[config.mk]
export PLATFORM = asap7
export DESIGN_NAME = sync_fifo_flags
export DESIGN_NICKNAME = d
export VERILOG_FILES = /design/src/rtl/sync_fifo_flags_pkg.sv /design/src/rtl/fifo_wrap_ctr.sv /design/src/rtl/sync_fifo_flags.sv
export SDC_FILE = /design/constraint.sdc
export NUM_CORES = 1
export LEC_CHECK = 0
export BUFFER_PORTS_ARGS = -buffer_cell BUFx2_ASAP7_75t_R
export CORE_ASPECT_RATIO = 0.6
export CORE_MARGIN = 1
export CORE_UTILIZATION = 56
export CORNER = TC
export DETAILED_ROUTE_END_ITERATION = 6
export PLACE_DENSITY = 0.79
export SLEW_MARGIN = 20
export SYNTH_ARGS = -nofsm -noshare
export SYNTH_HDL_FRONTEND = slang
export SYNTH_SLANG_ARGS = --single-unit
[constraint.sdc]
# times in ps, capacitances in fF
create_clock -name clk -period 270 [get_ports clk]
set_clock_uncertainty 15 [all_clocks]
set_input_delay 54 -clock clk [delete_from_list [all_inputs] [get_ports clk]]
set_output_delay 54 -clock clk [all_outputs]
set_load 3 [all_outputs]
[src/rtl/sync_fifo_flags_pkg.sv]
// sync_fifo_pkg: read-mode constants and sizing helper shared by the sync_fifo_flags slice
package sync_fifo_pkg;
    localparam int FIFO_STD  = 0;
    localparam int FIFO_FWFT = 1;
    function automatic int cnt_width(input int depth);
        return $clog2(depth + 1);
    endfunction
endpackage

[src/rtl/fifo_wrap_ctr.sv]
// fifo_wrap_ctr: modulo-N pointer with increment enable and async active-low clear
module fifo_wrap_ctr #(
    parameter int N = 8,
    parameter int W = $clog2(N)
) (
    input  logic         clk,
    input  logic         reset_n,
    input  logic         inc,
    output logic [W-1:0] value
);
    logic [W-1:0] value_q, value_d;
    always_comb value_d = !inc ? value_q : (value_q == W'(N - 1)) ? '0 : value_q + W'(1);
    always_ff @(posedge clk or negedge reset_n) begin
        if (!reset_n) value_q <= '0;
        else value_q <= value_d;
    end
    assign value = value_q;
endmodule

[src/rtl/sync_fifo_flags.sv]
// sync_fifo_flags: single-clock FIFO with occupancy count, threshold flags, optional FWFT and error pulses
module sync_fifo_flags
    import sync_fifo_pkg::*;
#(
    parameter int DATA_WIDTH    = 32,
    parameter int DATA_DEPTH    = 8,
    parameter int AFULL_THRESH  = DATA_DEPTH - 1,
    parameter int AEMPTY_THRESH = 1,
    parameter int FWFT          = FIFO_STD
) (
    input  logic                             clk,
    input  logic                             reset_n,
    input  logic [DATA_WIDTH-1:0]            din,
    input  logic                             write_en,
    input  logic                             read_en,
    output logic [DATA_WIDTH-1:0]            dout,
    output logic                             dout_valid,
    output logic                             empty,
    output logic                             full,
    output logic                             almost_full,
    output logic                             almost_empty,
    output logic [cnt_width(DATA_DEPTH)-1:0] count,
    output logic                             overflow,
    output logic                             underflow
);
    localparam int CW = cnt_width(DATA_DEPTH);
    localparam int PW = $clog2(DATA_DEPTH);
    logic [DATA_WIDTH-1:0] mem_q [DATA_DEPTH];
    logic [PW-1:0]         wr_ptr, rd_ptr;
    logic [CW-1:0]         count_q, count_d;
    logic [DATA_WIDTH-1:0] dout_q, dout_d;
    logic                  dout_valid_q, dout_valid_d;
    logic                  overflow_q, overflow_d, underflow_q, underflow_d;
    logic                  wr_acc, rd_acc;
    assign empty        = count_q == '0;
    assign full         = count_q == CW'(DATA_DEPTH);
    assign almost_full  = count_q >= CW'(AFULL_THRESH);
    assign almost_empty = count_q <= CW'(AEMPTY_THRESH);
    // a write into a full FIFO is still accepted when a read frees the slot on the same edge
    always_comb begin
        rd_acc       = read_en && !empty;
        wr_acc       = write_en && (!full || rd_acc);
        count_d      = count_q + CW'(wr_acc) - CW'(rd_acc);
        dout_d       = (FWFT == FIFO_STD && rd_acc) ? mem_q[rd_ptr] : dout_q;
        dout_valid_d = FWFT == FIFO_STD && rd_acc;
        overflow_d   = write_en && !wr_acc;
        underflow_d  = read_en && !rd_acc;
    end
    always_ff @(posedge clk or negedge reset_n) begin
        if (!reset_n) begin
            count_q      <= '0;
            dout_q       <= '0;
            dout_valid_q <= 1'b0;
            overflow_q   <= 1'b0;
            underflow_q  <= 1'b0;
        end else begin
            count_q      <= count_d;
            dout_q       <= dout_d;
            dout_valid_q <= dout_valid_d;
            overflow_q   <= overflow_d;
            underflow_q  <= underflow_d;
        end
    end
    always_ff @(posedge clk) begin
        if (wr_acc) mem_q[wr_ptr] <= din;
    end
    fifo_wrap_ctr #(.N(DATA_DEPTH)) u_wr_ctr (.clk(clk), .reset_n(reset_n), .inc(wr_acc), .value(wr_ptr));
    fifo_wrap_ctr #(.N(DATA_DEPTH)) u_rd_ctr (.clk(clk), .reset_n(reset_n), .inc(rd_acc), .value(rd_ptr));
    assign dout       = (FWFT == FIFO_FWFT) ? mem_q[rd_ptr] : dout_q;
    assign dout_valid = (FWFT == FIFO_FWFT) ? !empty : dout_valid_q;
    assign count      = count_q;
    assign overflow   = overflow_q;
    assign underflow  = underflow_q;
endmodule

After elaboration in Yosys (flattened, before gate mapping)
Memory sizes are Yosys's and may differ from the RTL's. A register that Yosys moved wholly into a read port is not among the register bits.
Index checks and enable logic that the tools add are counted.
{"block": "totals", "inputBits": 36, "ram_bits": 256, "mem_count": 1, "reg_bits": 13, "wordCells": 31}
{"block": "classes", "n_mux": 4, "n_reduce_logical": 11, "addsub": 4, "magnitude_cmp": 2, "n_eq_ne": 3}
{"memory": "mem_q", "depth": 8, "word_bits": 32, "rd": 1, "rd_clocked_by_memory_dff": 1, "write_ports": 1, "line": "sync_fifo_flags.sv:28", "rtl": "logic [DATA_WIDTH-1:0] mem_q [DATA_DEPTH];"}
{"op": "$add A3 B1 Y3 const B", "count": 2}
{"op": "$eq A3 B3 Y1 const B", "count": 2}
{"op": "$mux W3", "count": 2}
{"op": "$logic_not A1 Y1", "count": 5}
{"op": "$add A4 B1 Y4", "count": 1}
{"op": "$eq A4 B4 Y1 const B", "count": 1}
{"op": "$ge A4 B3 Y1 const B", "count": 1}
{"op": "$le A4 B1 Y1 const B", "count": 1}
{"op": "$logic_and A1 B1 Y1", "count": 4}
{"op": "$logic_not A4 Y1", "count": 1}
{"op": "$sub A4 B1 Y4", "count": 1}
{"op": "$mux W1", "count": 2}
{"op": "$logic_or A1 B1 Y1", "count": 1}

Longest topological paths before layout
Gate-level depths: netlist (run 1).
{"block": "depth", "word_depth": 7, "mapped_depth": 8}

Cells and area by module
A second synthesis (run 1) with hierarchy kept.
{"block": "hier_totals", "cells_unflattened": 1632, "hier_area_um2": 206.628}
{"module": "sync_fifo_flags", "cells_per_inst": 1608, "n_inst": 1, "seq_area_each_um2": 89.434, "area_per_inst_um2": 202.575}
{"module": "fifo_wrap_ctr", "cells_per_inst": 12, "n_inst": 2, "seq_area_each_um2": 1.137, "area_per_inst_um2": 2.027}

Worst setup path before layout (run 1)
OpenSTA, ideal clock, no wires.
{"block": "synth_path", "path_kind": "flip-flop to flip-flop", "start": "register count_q[1], in the netlist count[1]", "end": "memory mem_q[0][24]", "path_buffers": 3, "arrival_time_ps": 252.1, "setup_ps": 17.7, "stages_incl_launch_ff": 8, "required_ps": 237.3, "setup_slack_ps": -14.8, "path_cell_list": "DFFASRHQNx1 BUFx6f NAND3x2 OA31x2 BUFx6f BUFx3 AND3x1 AO21x2"}
{"block": "synth_between", "elab_chain_cells": 7}
{"item": "start: declaration", "line": "sync_fifo_flags.sv:30", "rtl": "logic [CW-1:0] count_q, count_d;"}
{"item": "start signal: assignment", "line": "sync_fifo_flags.sv:57", "rtl": "count_q <= count_d;"}
{"item": "$logic_not A4 Y1", "line": "sync_fifo_flags.sv:35", "rtl": "assign empty = count_q == '0;"}
{"item": "$logic_not A1 Y1"}
{"item": "$logic_and A1 B1 Y1", "line": "sync_fifo_flags.sv:41", "rtl": "rd_acc = read_en && !empty;"}
{"item": "$logic_or A1 B1 Y1 (*)", "line": "sync_fifo_flags.sv:42", "rtl": "wr_acc = write_en && (!full || rd_acc);"}
{"item": "$logic_and A1 B1 Y1 (*)", "line": "sync_fifo_flags.sv:42"}
{"item": "$mux W1 (*)", "line": "sync_fifo_flags.sv:65", "rtl": "if (wr_acc) mem_q[wr_ptr] <= din;"}
{"item": "$mux W1 (implied by the code) (*)", "line": "sync_fifo_flags.sv:65"}
{"item": "end: declaration", "line": "sync_fifo_flags.sv:28"}
Mark *: on every way between the ends. The rest lies on a longest branch, timed or not.

Worst setup path in the final report (run 1)
{"block": "layout_path", "start": "register count_q[0], in the netlist count[0]", "end": "output empty"}
{"block": "layout_between", "elab_chain_cells": 1}
{"item": "$logic_not A4 Y1", "line": "sync_fifo_flags.sv:35"}
{"item": "end: declaration", "line": "sync_fifo_flags.sv:18", "rtl": "output logic empty,"}
Every way passes these cells.

==> results.md, run 1 <==
* Crit path from: count[0]$_DFF_PN0_
* Sequential area share after synthesis at 43.6%
* Synthesized area at 210 um2
* Nets at 1977
* WL/cell at 2.77 um
* Hold Fails Final Rpt at 0
* Layout Cells excl Fill at roughly 2000
* Pwr Density at 31500 nW/um2
* Switching Share at between 30% and 40%
* Peak Freq at around 2800 MHz
* #FFs+latches synth at 301
* Reg-to-Reg End: dout[23]$_DFFE_PN0P_
* # diodes at 0
* Core Area at ~370 um2
* Count of final setup violators at between 300 and 400
* FILL cells at between 1500 and 2000
* CP max FO at 4
* Hold WC Path Type: in -> reg
* Crit end category: output pin
* Logic pwr share at between 50% and 60%
* RSZ-0062 raised after global routing: yes
* Synth Flop Type: DFFHQNx1
* Fin crit period at 357 ps
* Final wirelength at approximately 5700 um
* CTS clk-pin slew, worst paths at between 20 and 25 ps
* Clock power share at approximately an eighth
* Critical Path End: empty
* R2R Setup Slk at -42 ps
* Vias in the first global route at 14300
* Drt pass-1 iters at 4
* Worst slack, placed at -22.9 ps
* Vias per cell at between 8 and 9
* Worst slew margin at approximately 63%
* CTS Sinks at approximately 300
* CP Data Required Time at about 200 ps
* Rows at 55
* All-layer global routing usage at around 14%
* Synth cell types at 33
* Grt ovf at 0
* Internal at around 5.2 mW
* Cells after Synth at ~1700
* Max VDD drop at 9810 uV
* Violated checks: setup timing
* Leakage power at roughly 240 nW
* Routability Congestion at around 0.57
* Final ANT Viol Nets at 0
* Clock Tree Root: BUFx8
* Die span in y at ~17 um
* CTS max path bufs at 3
* Initial DRC Count at 380
* Sequential Power Share at 35.5%
* Setup WS post-layout at -87.2 ps
* Worst Setup Start Kind: register
* Skew-Pair Late Insertion Delay at about 90 ps
* # IOs at 79
* H-tree levels at 1
* Post-synth ARST share at between 10% and 20%
* First-pass GRT wire length at 8030 um
* Pin slew with the least headroom to its limit at 117 ps
* Via count at 16800
* Max-Cap Viols at 0
* Worst reg2reg startpoint: count[0]$_DFF_PN0_
* Crit path DAT at around 290 ps
* Dpl hpwl at slightly below 3000 um
* # placed instances at 1858
* Reg2Reg Depth at 9
* Remaining DRCs at 0
* Critical path class: reg -> out
* Syn Area/Cell at 0.126 um2
* Outcome: finished with violations
* Max-slew violations at 0
* Buffers on Ports at just under 80
* Switching pwr at between 2 and 3 mW
* Tcrit/Tclk final at 132%
* Num CTS Buffers at 16
* Largest net degree at the start of global routing at 46
* CTS tree: built
* Share of layout cells above drive strength 1 at 36.6%
* Synth warn at 1
* Initial Utilization at between 50% and 60%
* Die area at 460 um2
* Area Overhead vs Synth at 21.4%
* Die W at 27.0 um
-- synth_stat cells, types with 5 or more instances --
library cell	number	share of area, %
INVx1	273	5.7
AND2x2	13	0.54
BUFx4f	5	0.28
BUFx3	26	1.1
AO21x1	212	8.8
NAND2x1	136	5.7
AND3x1	162	6.7
NOR2x1	37	1.5
AO21x2	77	3.7
DFFHQNx1	256	35
AOI21x1	32	1.8
BUFx6f	16	1.1
DFFASRHQNx1	45	8.1
OR3x1	71	3.0
BUFx2	84	2.9
OA211x2	64	3.5
OA31x2	34	3.5
OA21x2	98	4.8
XNOR2x2	7	0.53
-- worst min-delay path by stage --
stage	start	to	slack, ps	cells after the start
detailed placement	mem_q[3][10]$_DFFE_PP_	mem_q[3][10]$_DFFE_PP_	50	2
CTS	din[0]	mem_q[2][0]$_DFFE_PP_	0.2	3
finish	din[29]	mem_q[2][29]$_DFFE_PP_	1	3
global placement	mem_q[1][28]$_DFFE_PP_	mem_q[1][28]$_DFFE_PP_	50	2
floorplan	reset_n	count[0]$_DFF_PN0_	18	0
global route	din[4]	mem_q[2][4]$_DFFE_PP_	-0.7	3
-- critical path, stage by stage, from the launching register on --
cell         delay [ps]
DFFASRHQNx1          65
BUFx3                25
BUFx6f               18
AND4x1               34
BUFx3                23
BUFx6f               16
BUFx6f               16
-- state kept, by name, indices dropped and copies added (netlist names) --
signal,flops
u_wr_ctr.value,3
count,4
mem_q,256
u_rd_ctr.value,3
dout_valid,1
dout,32
underflow,1
overflow,1
-- power groups by stage --
stage / clock (mW) / combinational [mW] / sequential (mW)
after floorplan: 0 / 3.01 / 2.85
after global placement: 0 / 3.45 / 2.90
after detailed placement: 0 / 3.50 / 2.91
after CTS: 0.995 / 3.92 / 2.87
after global routing: 1.03 / 4.31 / 2.88
final: 1.01 / 4.18 / 2.85
-- logic make-up after synthesis --
logic type | share of synthesized area (%)
compound gates | 26.5
xor+xnor | 0.617
fa+ha+maj | 0.0970
buf+inv | 11.3
flops | 43.6
other cells | 0.0208
simple gates | 17.9
-- timing repair --
action                                  in CTS  in global routing
endpoints found under the setup margin     237                328
pin swaps                                   45                133
setup buffers                               48                 39
hold endpoints to repair                   218                 18
gates resized for setup                    195                105
cloned                                      43                 14
hold buffers                                41                  9
-- through the flow --
step | cell area [um2] | hold WS, ps | power, mW | TNS (ps) | utilization, %
floorplan | 214 | 17.8 | 5.86 | -910 | -
global placement | 221 | 49.6 | 6.35 | -1794 | 59.6
detailed placement | 221 | 49.8 | 6.40 | -2059 | 59.6
CTS | 249 | 0.225 | 7.78 | -4460 | 67.2
global route | 255 | -0.709 | 8.22 | -8525 | 68.9
finish | 255 | 1.10 | 8.04 | -7304 | 68.9
-- cell type report --
class	instances	area [um2]	area share, %
inverters	274	12.1	4.73
tie cells	45	1.97	0.771
repair buffers	343	41.6	16.3
multi-input cells	959	97.6	38.2
clock buffers	26	6.74	2.64
clock inverters	2	0.496	0.194
flip-flops and latches	301	91.7	35.9
well taps	110	3.21	1.26
-- cell usage in the layout, fill, tap and decap left out, drive strengths merged --
cell type and n:
AO32 1, AO31 1, INV 275, DFFASRHQN 45, AND2 13, NAND2 136, NAND3 1, DFFHQN 256
AND4 2, FA 1, AND3 162, TIEHI 45, OA21 98, NOR2 37, AO21 289, OR4 1
OA31 35, AOI21 32, AO221 1, XNOR2 7, BUF 369, CKINVDC 1, XOR2 1, OAI21 1
OR3 71, OR2 5, OA211 64
-- routing by layer --
layer  vias up  track usage (%)  wire, um
M6           2                0         1
M1        5965                -         -
M7           -                0         1
M2        9030             34.9      1890
M5           4             1.92       136
M4         159             3.73      1050
M3        1594             27.3      2640
Note: power is estimated with default switching activity, not from simulation.
==> run 2: changes to the inputs <==
==> constraint.sdc (replaced) <==
# times in ps, capacitances in fF
create_clock -name clk -period 315 [get_ports clk]
set_clock_uncertainty 15 [all_clocks]
set_input_delay 63 -clock clk [delete_from_list [all_inputs] [get_ports clk]]
set_output_delay 63 -clock clk [all_outputs]
set_load 3 [all_outputs]
==> run 2 against run 1 <==
Effect of this change: the flow still finishes with violations (setup timing); register-to-register slack better by 38 ps; first-iteration DRC count up 11%; critical path depth is 2 lower; die area unchanged; combinational power down 27%; critical path type unchanged; critical endpoint is now almost_full.
==> results.md, run 2 (synthesized netlist as in run 1, its figures left out) <==
* Outcome: finished with violations
* Violated checks: setup timing
* Count of final setup violators at 12 (-96%)
* CTS max path bufs at 3 (unchanged)
* Die W at 27.0 um (unchanged)
* Vias in the first global route at 13100 (-8.8%)
* Via count at 15100 (-9.6%)
* CTS clk-pin slew, worst paths at 18 ps (-3 ps)
* Hold WC Path Type: in -> async
* DRT M2 WL at 1780 um (-5.5%)
* Share of layout cells above drive strength 1 at 30.0% (-6.6 points)
* Buffers on Ports at 78 (unchanged)
* Max-slew violations at 0 (unchanged)
* Num CTS Buffers at 16 (unchanged)
* Layout Cells excl Fill at 1927 (-6.5%)
* CTS Sinks at 301 (unchanged)
* Peak Freq at between 3000 and 4000 MHz
* WL/cell at 2.41 um (-13%)
* Drt pass-1 iters at 4 (unchanged)
* Core Area at 370 um2 (unchanged)
* Tcrit/Tclk final at 103%
* CP max FO at 4 (unchanged)
* # diodes at 0 (unchanged)
* Largest net degree at the start of global routing at 113 (+150%)
* RSZ-0062 raised after global routing: yes
* Crit path DAT at 248 ps (-40 ps)
* Setup WS post-layout at -10.9 ps (+76.2 ps)
* Final wirelength at 4640 um (-19%)
* Max-Cap Viols at 0 (unchanged)
* CP Data Required Time at 237 ps (+36 ps)
* Hold Fails Final Rpt at 0 (unchanged)
* Routability Congestion at 0.565 (-1.2%)
* First-pass GRT wire length at 6920 um (-14%)
* Skew-Pair Late Insertion Delay at 86 ps (-4 ps)
* Crit path cell chain: BUFx3 -> OR3x1 -> NAND2x1 -> BUFx3
* Worst slack, placed at 10.0 ps (+32.9 ps)
* Worst slew margin at 47.8% (-16 points)
* Remaining DRCs at 0 (unchanged)
* Pin slew with the least headroom to its limit at 167 ps (+49.9 ps)
* Max FFs per register at 256 (unchanged)
* CP peak stage delay at 70 ps (+5 ps)
* H-tree levels at 1 (unchanged)
* All-layer global routing usage at 11.6% (-2.3 points)
* CTS tree: built
* Initial DRC Count at 423 (+11%)
* Die area at 460 um2 (unchanged)
* # placed instances at 1835 (-1.2%)
* Setup_tns at -51.3 ps (+7253 ps)
* Fin crit period at approximately 330 ps
* M4 WL at 668 um (-37%)
* Routed M3 length at 2090 um (-21%)
* FILL cells at 1841 (+12%)
* Final ANT Viol Nets at 0 (unchanged)
* Pwr Density at 27500 nW/um2 (-13%)
* # IOs at 79 (unchanged)
* Die span in y at 17.0 um (unchanged)
* Critical path class: reg -> out
* Crit end category: output pin
* Vias per cell at 7.86 (-3.4%)
* Grt ovf at 0 (unchanged)
* Max VDD drop at 9140 uV (-6.8%)
* Leakage power at 194 nW (-18%)
* Most used cell, CP: BUFx3
* Nets at 1844 (-6.7%)
* Area Overhead vs Synth at 10.0%
* Clock Tree Root: BUFx8
* Most frequent cells in the layout: INVx1, DFFHQNx1, AO21x1, AND3x1, NAND2x1
* Slowest-stage cell, CP: DFFASRHQNx1
* Worst Setup Start Kind: register
* Dpl hpwl at 2850 um (-3.4%)
* Rows at 55 (unchanged)
* Most common cell after layout, fill and taps aside: INVx1
* Initial Utilization at 56.8% (unchanged)
* Largest register by flop count: mem_q
==> run 2: cell count changes in the layout (fill, tap and decap cells not counted), moves of 3 or more <==
cell / before / now
NAND2x2: 33 / 2
INVx1: 269 / 272
NAND2x1: 103 / 134
BUFx6f: 108 / 39
BUFx10: 4 / 0
BUFx12f: 38 / 3
BUFx3: 79 / 56
BUFx2: 114 / 110
==> run 2: worst paths after layout <==
kind | start | endpoint | slack, ps | depth (start not counted)
worst max register to register | count[1]$_DFF_PN0_ | mem_q[0][13]$_DFFE_PP_ | -4 | 8
worst min-delay path | reset_n | dout[26]$_DFFE_PN0P_ | 2 | 3
worst max-delay path | count[2]$_DFF_PN0_ | almost_full | -11 | 4
min in group clk | din[1] | mem_q[2][1]$_DFFE_PP_ | 9 | 3
max in group asynchronous | reset_n | dout[6]$_DFFE_PN0P_ | 212 | 4
worst min register to register | mem_q[1][28]$_DFFE_PP_ | mem_q[1][28]$_DFFE_PP_ | 50 | 2
==> run 2: metal layers <==
| layer | vias to the layer above | track usage, % | part of all wire, % |
|---|---|---|---|
| M7 | - | 0 | 0 |
| M6 | 0 | 0 | 0 |
| M5 | 0 | 1.59 | 2.1 |
| M4 | 93 | 2.04 | 14 |
| M3 | 1143 | 22.3 | 45 |
| M2 | 8209 | 30.9 | 38 |
| M1 | 5694 | - | - |
==> run 2: worst max-delay path, delay by kind of cell, from the launching register on <==
family / cells / cell delay [ps]
simple gates: 2 / 42
flops: 1 / 70
buf+inv: 2 / 51
==> run 2: layout make-up <==
| cell class | count | area (um2) | share of cell area [%] |
|---|---|---|---|
| multi-input combinational | 956 | 95.0 | 41.0 |
| tie | 45 | 1.97 | 0.850 |
| clock inverter | 4 | 0.394 | 0.170 |
| clock buffer | 24 | 6.60 | 2.85 |
| timing repair buffer | 213 | 20.5 | 8.88 |
| sequential | 301 | 91.7 | 39.6 |
| tap | 110 | 3.21 | 1.39 |
| inverter | 274 | 12.0 | 5.19 |
==> run 2: report_power, final <==
group | total (mW) | switching [mW] | internal [mW]
combinational | 3.06 | 1.52 | 1.54
sequential | 2.44 | 0.312 | 2.13
clock | 0.851 | 0.401 | 0.450
==> run 2: repair_timing <==
| action | 4_1_cts | 5_1_grt |
|---|---|---|
| endpoints found under the hold margin | 56 | 0 |
| cloned | 0 | 4 |
| setup buffers | 16 | 8 |
| pin swaps | 4 | 10 |
| resized for setup | 12 | 35 |
| hold buffers | 37 | 0 |
| endpoints found under the setup margin | 5 | 141 |
==> run 2: through the flow <==
stage | total power, mW | area, um2 | hold slack [ps] | utilization, %
CTS | 6.28 | 229 | 0.451 | 61.8
floorplan | 4.99 | 212 | 26.8 | -
global placement | 5.37 | 218 | 49.6 | 58.7
detailed placement | 5.40 | 218 | 49.6 | 58.7
global route | 6.53 | 231 | 0.263 | 62.5
finish | 6.35 | 231 | 1.58 | 62.5
==> run 3: changes to the inputs <==
--- a/config.mk
+++ b/config.mk
@@ -11,7 +11,7 @@
 export CORE_UTILIZATION = 56
 export CORNER = TC
 export DETAILED_ROUTE_END_ITERATION = 6
-export PLACE_DENSITY = 0.79
+export PLACE_DENSITY_LB_ADDON = 0.12
 export SLEW_MARGIN = 20
 export SYNTH_ARGS = -nofsm -noshare
 export SYNTH_HDL_FRONTEND = slang
==> run 3 against run 2 <==
Effect of this change: the run still ends with setup timing unresolved; maximum frequency down 1.8%; clock power down 5.6%; die area unchanged; core utilization down 0.91 points; critical endpoint unchanged; largest power group unchanged.
==> results.md, run 3 (synthesized netlist as in run 1, its figures left out) <==
* Max VDD drop at 10200 uV (+11%)
* Drt pass-1 iters at 4 (unchanged)
* Sequential Power Share at 39.2% (+0.8 points)
* H-tree levels at 1 (unchanged)
* Crit path DAT at 254 ps (+6 ps)
* Worst slack, placed at 13.9 ps (+3.90 ps)
* Vias per cell at 7.82 (-0.47%)
* Worst path buffer plus inverter count at 2 (unchanged)
* Core Area at 370 um2 (unchanged)
* Die span in y at 17.0 um (unchanged)
* Skew-Pair Late Insertion Delay at 90 ps (+5 ps)
* Delay-heaviest family, CP: flip-flops
* CTS clk-pin slew, worst paths at 28 ps (+10 ps)
* WL/cell at 2.42 um (+0.68%)
* Final ANT Viol Nets at 0 (unchanged)
* Routability Congestion at 0.553 (-2.0%)
* CP max FO at 4 (unchanged)
* Routed M3 length at 2030 um (-2.8%)
* Share of layout cells above drive strength 1 at 29.3% (-0.72 points)
* Pin slew with the least headroom to its limit at 141 ps (-26.3 ps)
* Initial Utilization at 56.8% (unchanged)
* Slowest-stage cell, CP: DFFASRHQNx1
* Count of final setup violators at 37 (+25)
* Vias in the first global route at 12800 (-2.0%)
* Largest register by flop count: mem_q
* Critical path class: reg -> out
* Initial DRC Count at 363 (-14%)
* Remaining DRCs at 0 (unchanged)
* Nets at 1824 (-1.1%)
* Dpl hpwl at 2780 um (-2.6%)
* First-pass GRT wire length at 6990 um (+1.0%)
* Clock Tree Root: BUFx8
* Outcome: finished with violations
* Grt ovf at 0 (unchanged)
* Clock power share at 12.9% (-0.5 points)
* Leakage power at 188 nW (-3.3%)
* Pwr Density at 27400 nW/um2 (-0.29%)
* DRT M2 WL at 1930 um (+8.1%)
* Crit end category: output pin
* RSZ-0062 raised after global routing: yes
* Via count at 14900 (-1.5%)
* Fin crit period at 332 ps (+5.89 ps)
* Peak Freq at 3010 MHz (-1.8%)
* Switching pwr at 2.20 mW (-1.5%)
* Violated checks: setup timing
* Most frequent cells in the layout: INVx1, DFFHQNx1, AO21x1, AND3x1, NAND2x1
* CTS tree: built
* Die area at 460 um2 (unchanged)
* Buffers on Ports at 78 (unchanged)
* Highest Signal Layer: M5
* Rows at 55 (unchanged)
* Switching Share at 35.2% (+0.091 points)
* CP peak stage delay at 77 ps (+7 ps)
* # diodes at 0 (unchanged)
* Max-slew violations at 0 (unchanged)
* Most common cell after layout, fill and taps aside: INVx1
* Area Overhead vs Synth at 8.44%
* Logic pwr share at 48.0% (-0.2 points)
* Layout Cells excl Fill at 1907 (-1.0%)
* Hold WC Path Type: in -> reg
* Total power at 6.24 mW (-1.7%)
* Tcrit/Tclk final at 105% (+1.9 points)
* Worst slew margin at 56.0% (+8.2 points)
* Die W at 27.0 um (unchanged)
* Crit path cell chain: BUFx6f -> OR3x1 -> NAND2x1 -> BUFx3
* Worst Setup Start Kind: register
* CTS max path bufs at 3 (unchanged)
* Largest net degree at the start of global routing at 122 (+8.0%)
* Internal at 4.04 mW (-1.9%)
* # IOs at 79 (unchanged)
* # placed instances at 1831 (-0.22%)
* Max FFs per register at 256 (unchanged)
* Final wirelength at 4620 um (-0.37%)
* Max-Cap Viols at 0 (unchanged)
* M4 WL at 566 um (-15%)
* Num CTS Buffers at 16 (unchanged)
* CTS Sinks at 301 (unchanged)
* Setup WS post-layout at -16.8 ps (-5.89 ps)
* Worst slack on hold paths at 3.15 ps (+1.57 ps)
* All-layer global routing usage at 11.9% (+0.26 points)
* CP Data Required Time at 237 ps (about the same)
* Hold Fails Final Rpt at 0 (unchanged)
run 3: cell count changes in the layout (fill, tap and decap cells not counted), sizes merged:
cell,delta
BUF,-18
INV,-2
run 3: worst reg2reg max path: stages (launching register included):
cell and delay [ps]:
DFFASRHQNx1 77, BUFx3 31, NAND3x2 19, OA31x2 49
BUFx12f 36, AND3x1 64, AO21x2 17
run 3: power by group through the flow:
stage          combinational [mW]  sequential, mW  clock, mW
2_1_floorplan                2.54            2.45          0
3_3_place_gp                 2.87            2.49          0
3_5_place_dp                 2.90            2.49          0
4_1_cts                      2.94            2.45      0.806
5_1_grt                      3.13            2.47      0.835
6_report                     3.00            2.45      0.803
run 3: timing repair:
item                                    in CTS  in global routing
hold buffers                                36                  0
endpoints found under the setup margin       7                 40
gates cloned                                 0                  1
gates resized for setup                      7                 13
setup buffers                                4                  8
endpoints found under the hold margin       58                  0
pin swaps                                    2                  5
run 3: area by class of cell:
| cell class | instances | area, um2 |
|---|---|---|
| fill | 1989 | 142 |
| multi-input combinational | 956 | 95.0 |
| sequential | 301 | 91.7 |
| timing repair buffer | 193 | 17.8 |
| inverter | 274 | 12.0 |
| clock buffer | 26 | 6.25 |
| tap | 110 | 3.21 |
| tie | 45 | 1.97 |
| clock inverter | 2 | 0.175 |
run 3: final timing paths:
kind	startpoint	to	slack [ps]	cells after the start
max reg2reg	count[1]$_DFF_PN0_	mem_q[4][3]$_DFFE_PP_	-7	6
min in group asynchronous	reset_n	count[2]$_DFF_PN0_	10	4
min reg2reg	mem_q[3][23]$_DFFE_PP_	mem_q[3][23]$_DFFE_PP_	49	2
min	din[24]	mem_q[2][24]$_DFFE_PP_	3	3
max	count[1]$_DFF_PN0_	almost_full	-17	4
max in group asynchronous	reset_n	dout[23]$_DFFE_PN0P_	231	4
run 3: layer usage:
metal / track usage [%] / up-vias
M1: - / 5653
M2: 32.5 / 8179
M3: 22.0 / 994
M4: 2.12 / 86
M5: 1.64 / 0
M6: 0 / 0
M7: 0 / -
run 3: per-stage QoR:
stage	utilization, %	area, um2	setup TNS (ps)
floorplan	-	212	0
global placement	58.6	217	0
detailed placement	58.6	217	0
CTS	61.2	227	-106
global route	61.6	228	-437
finish	61.6	228	-184
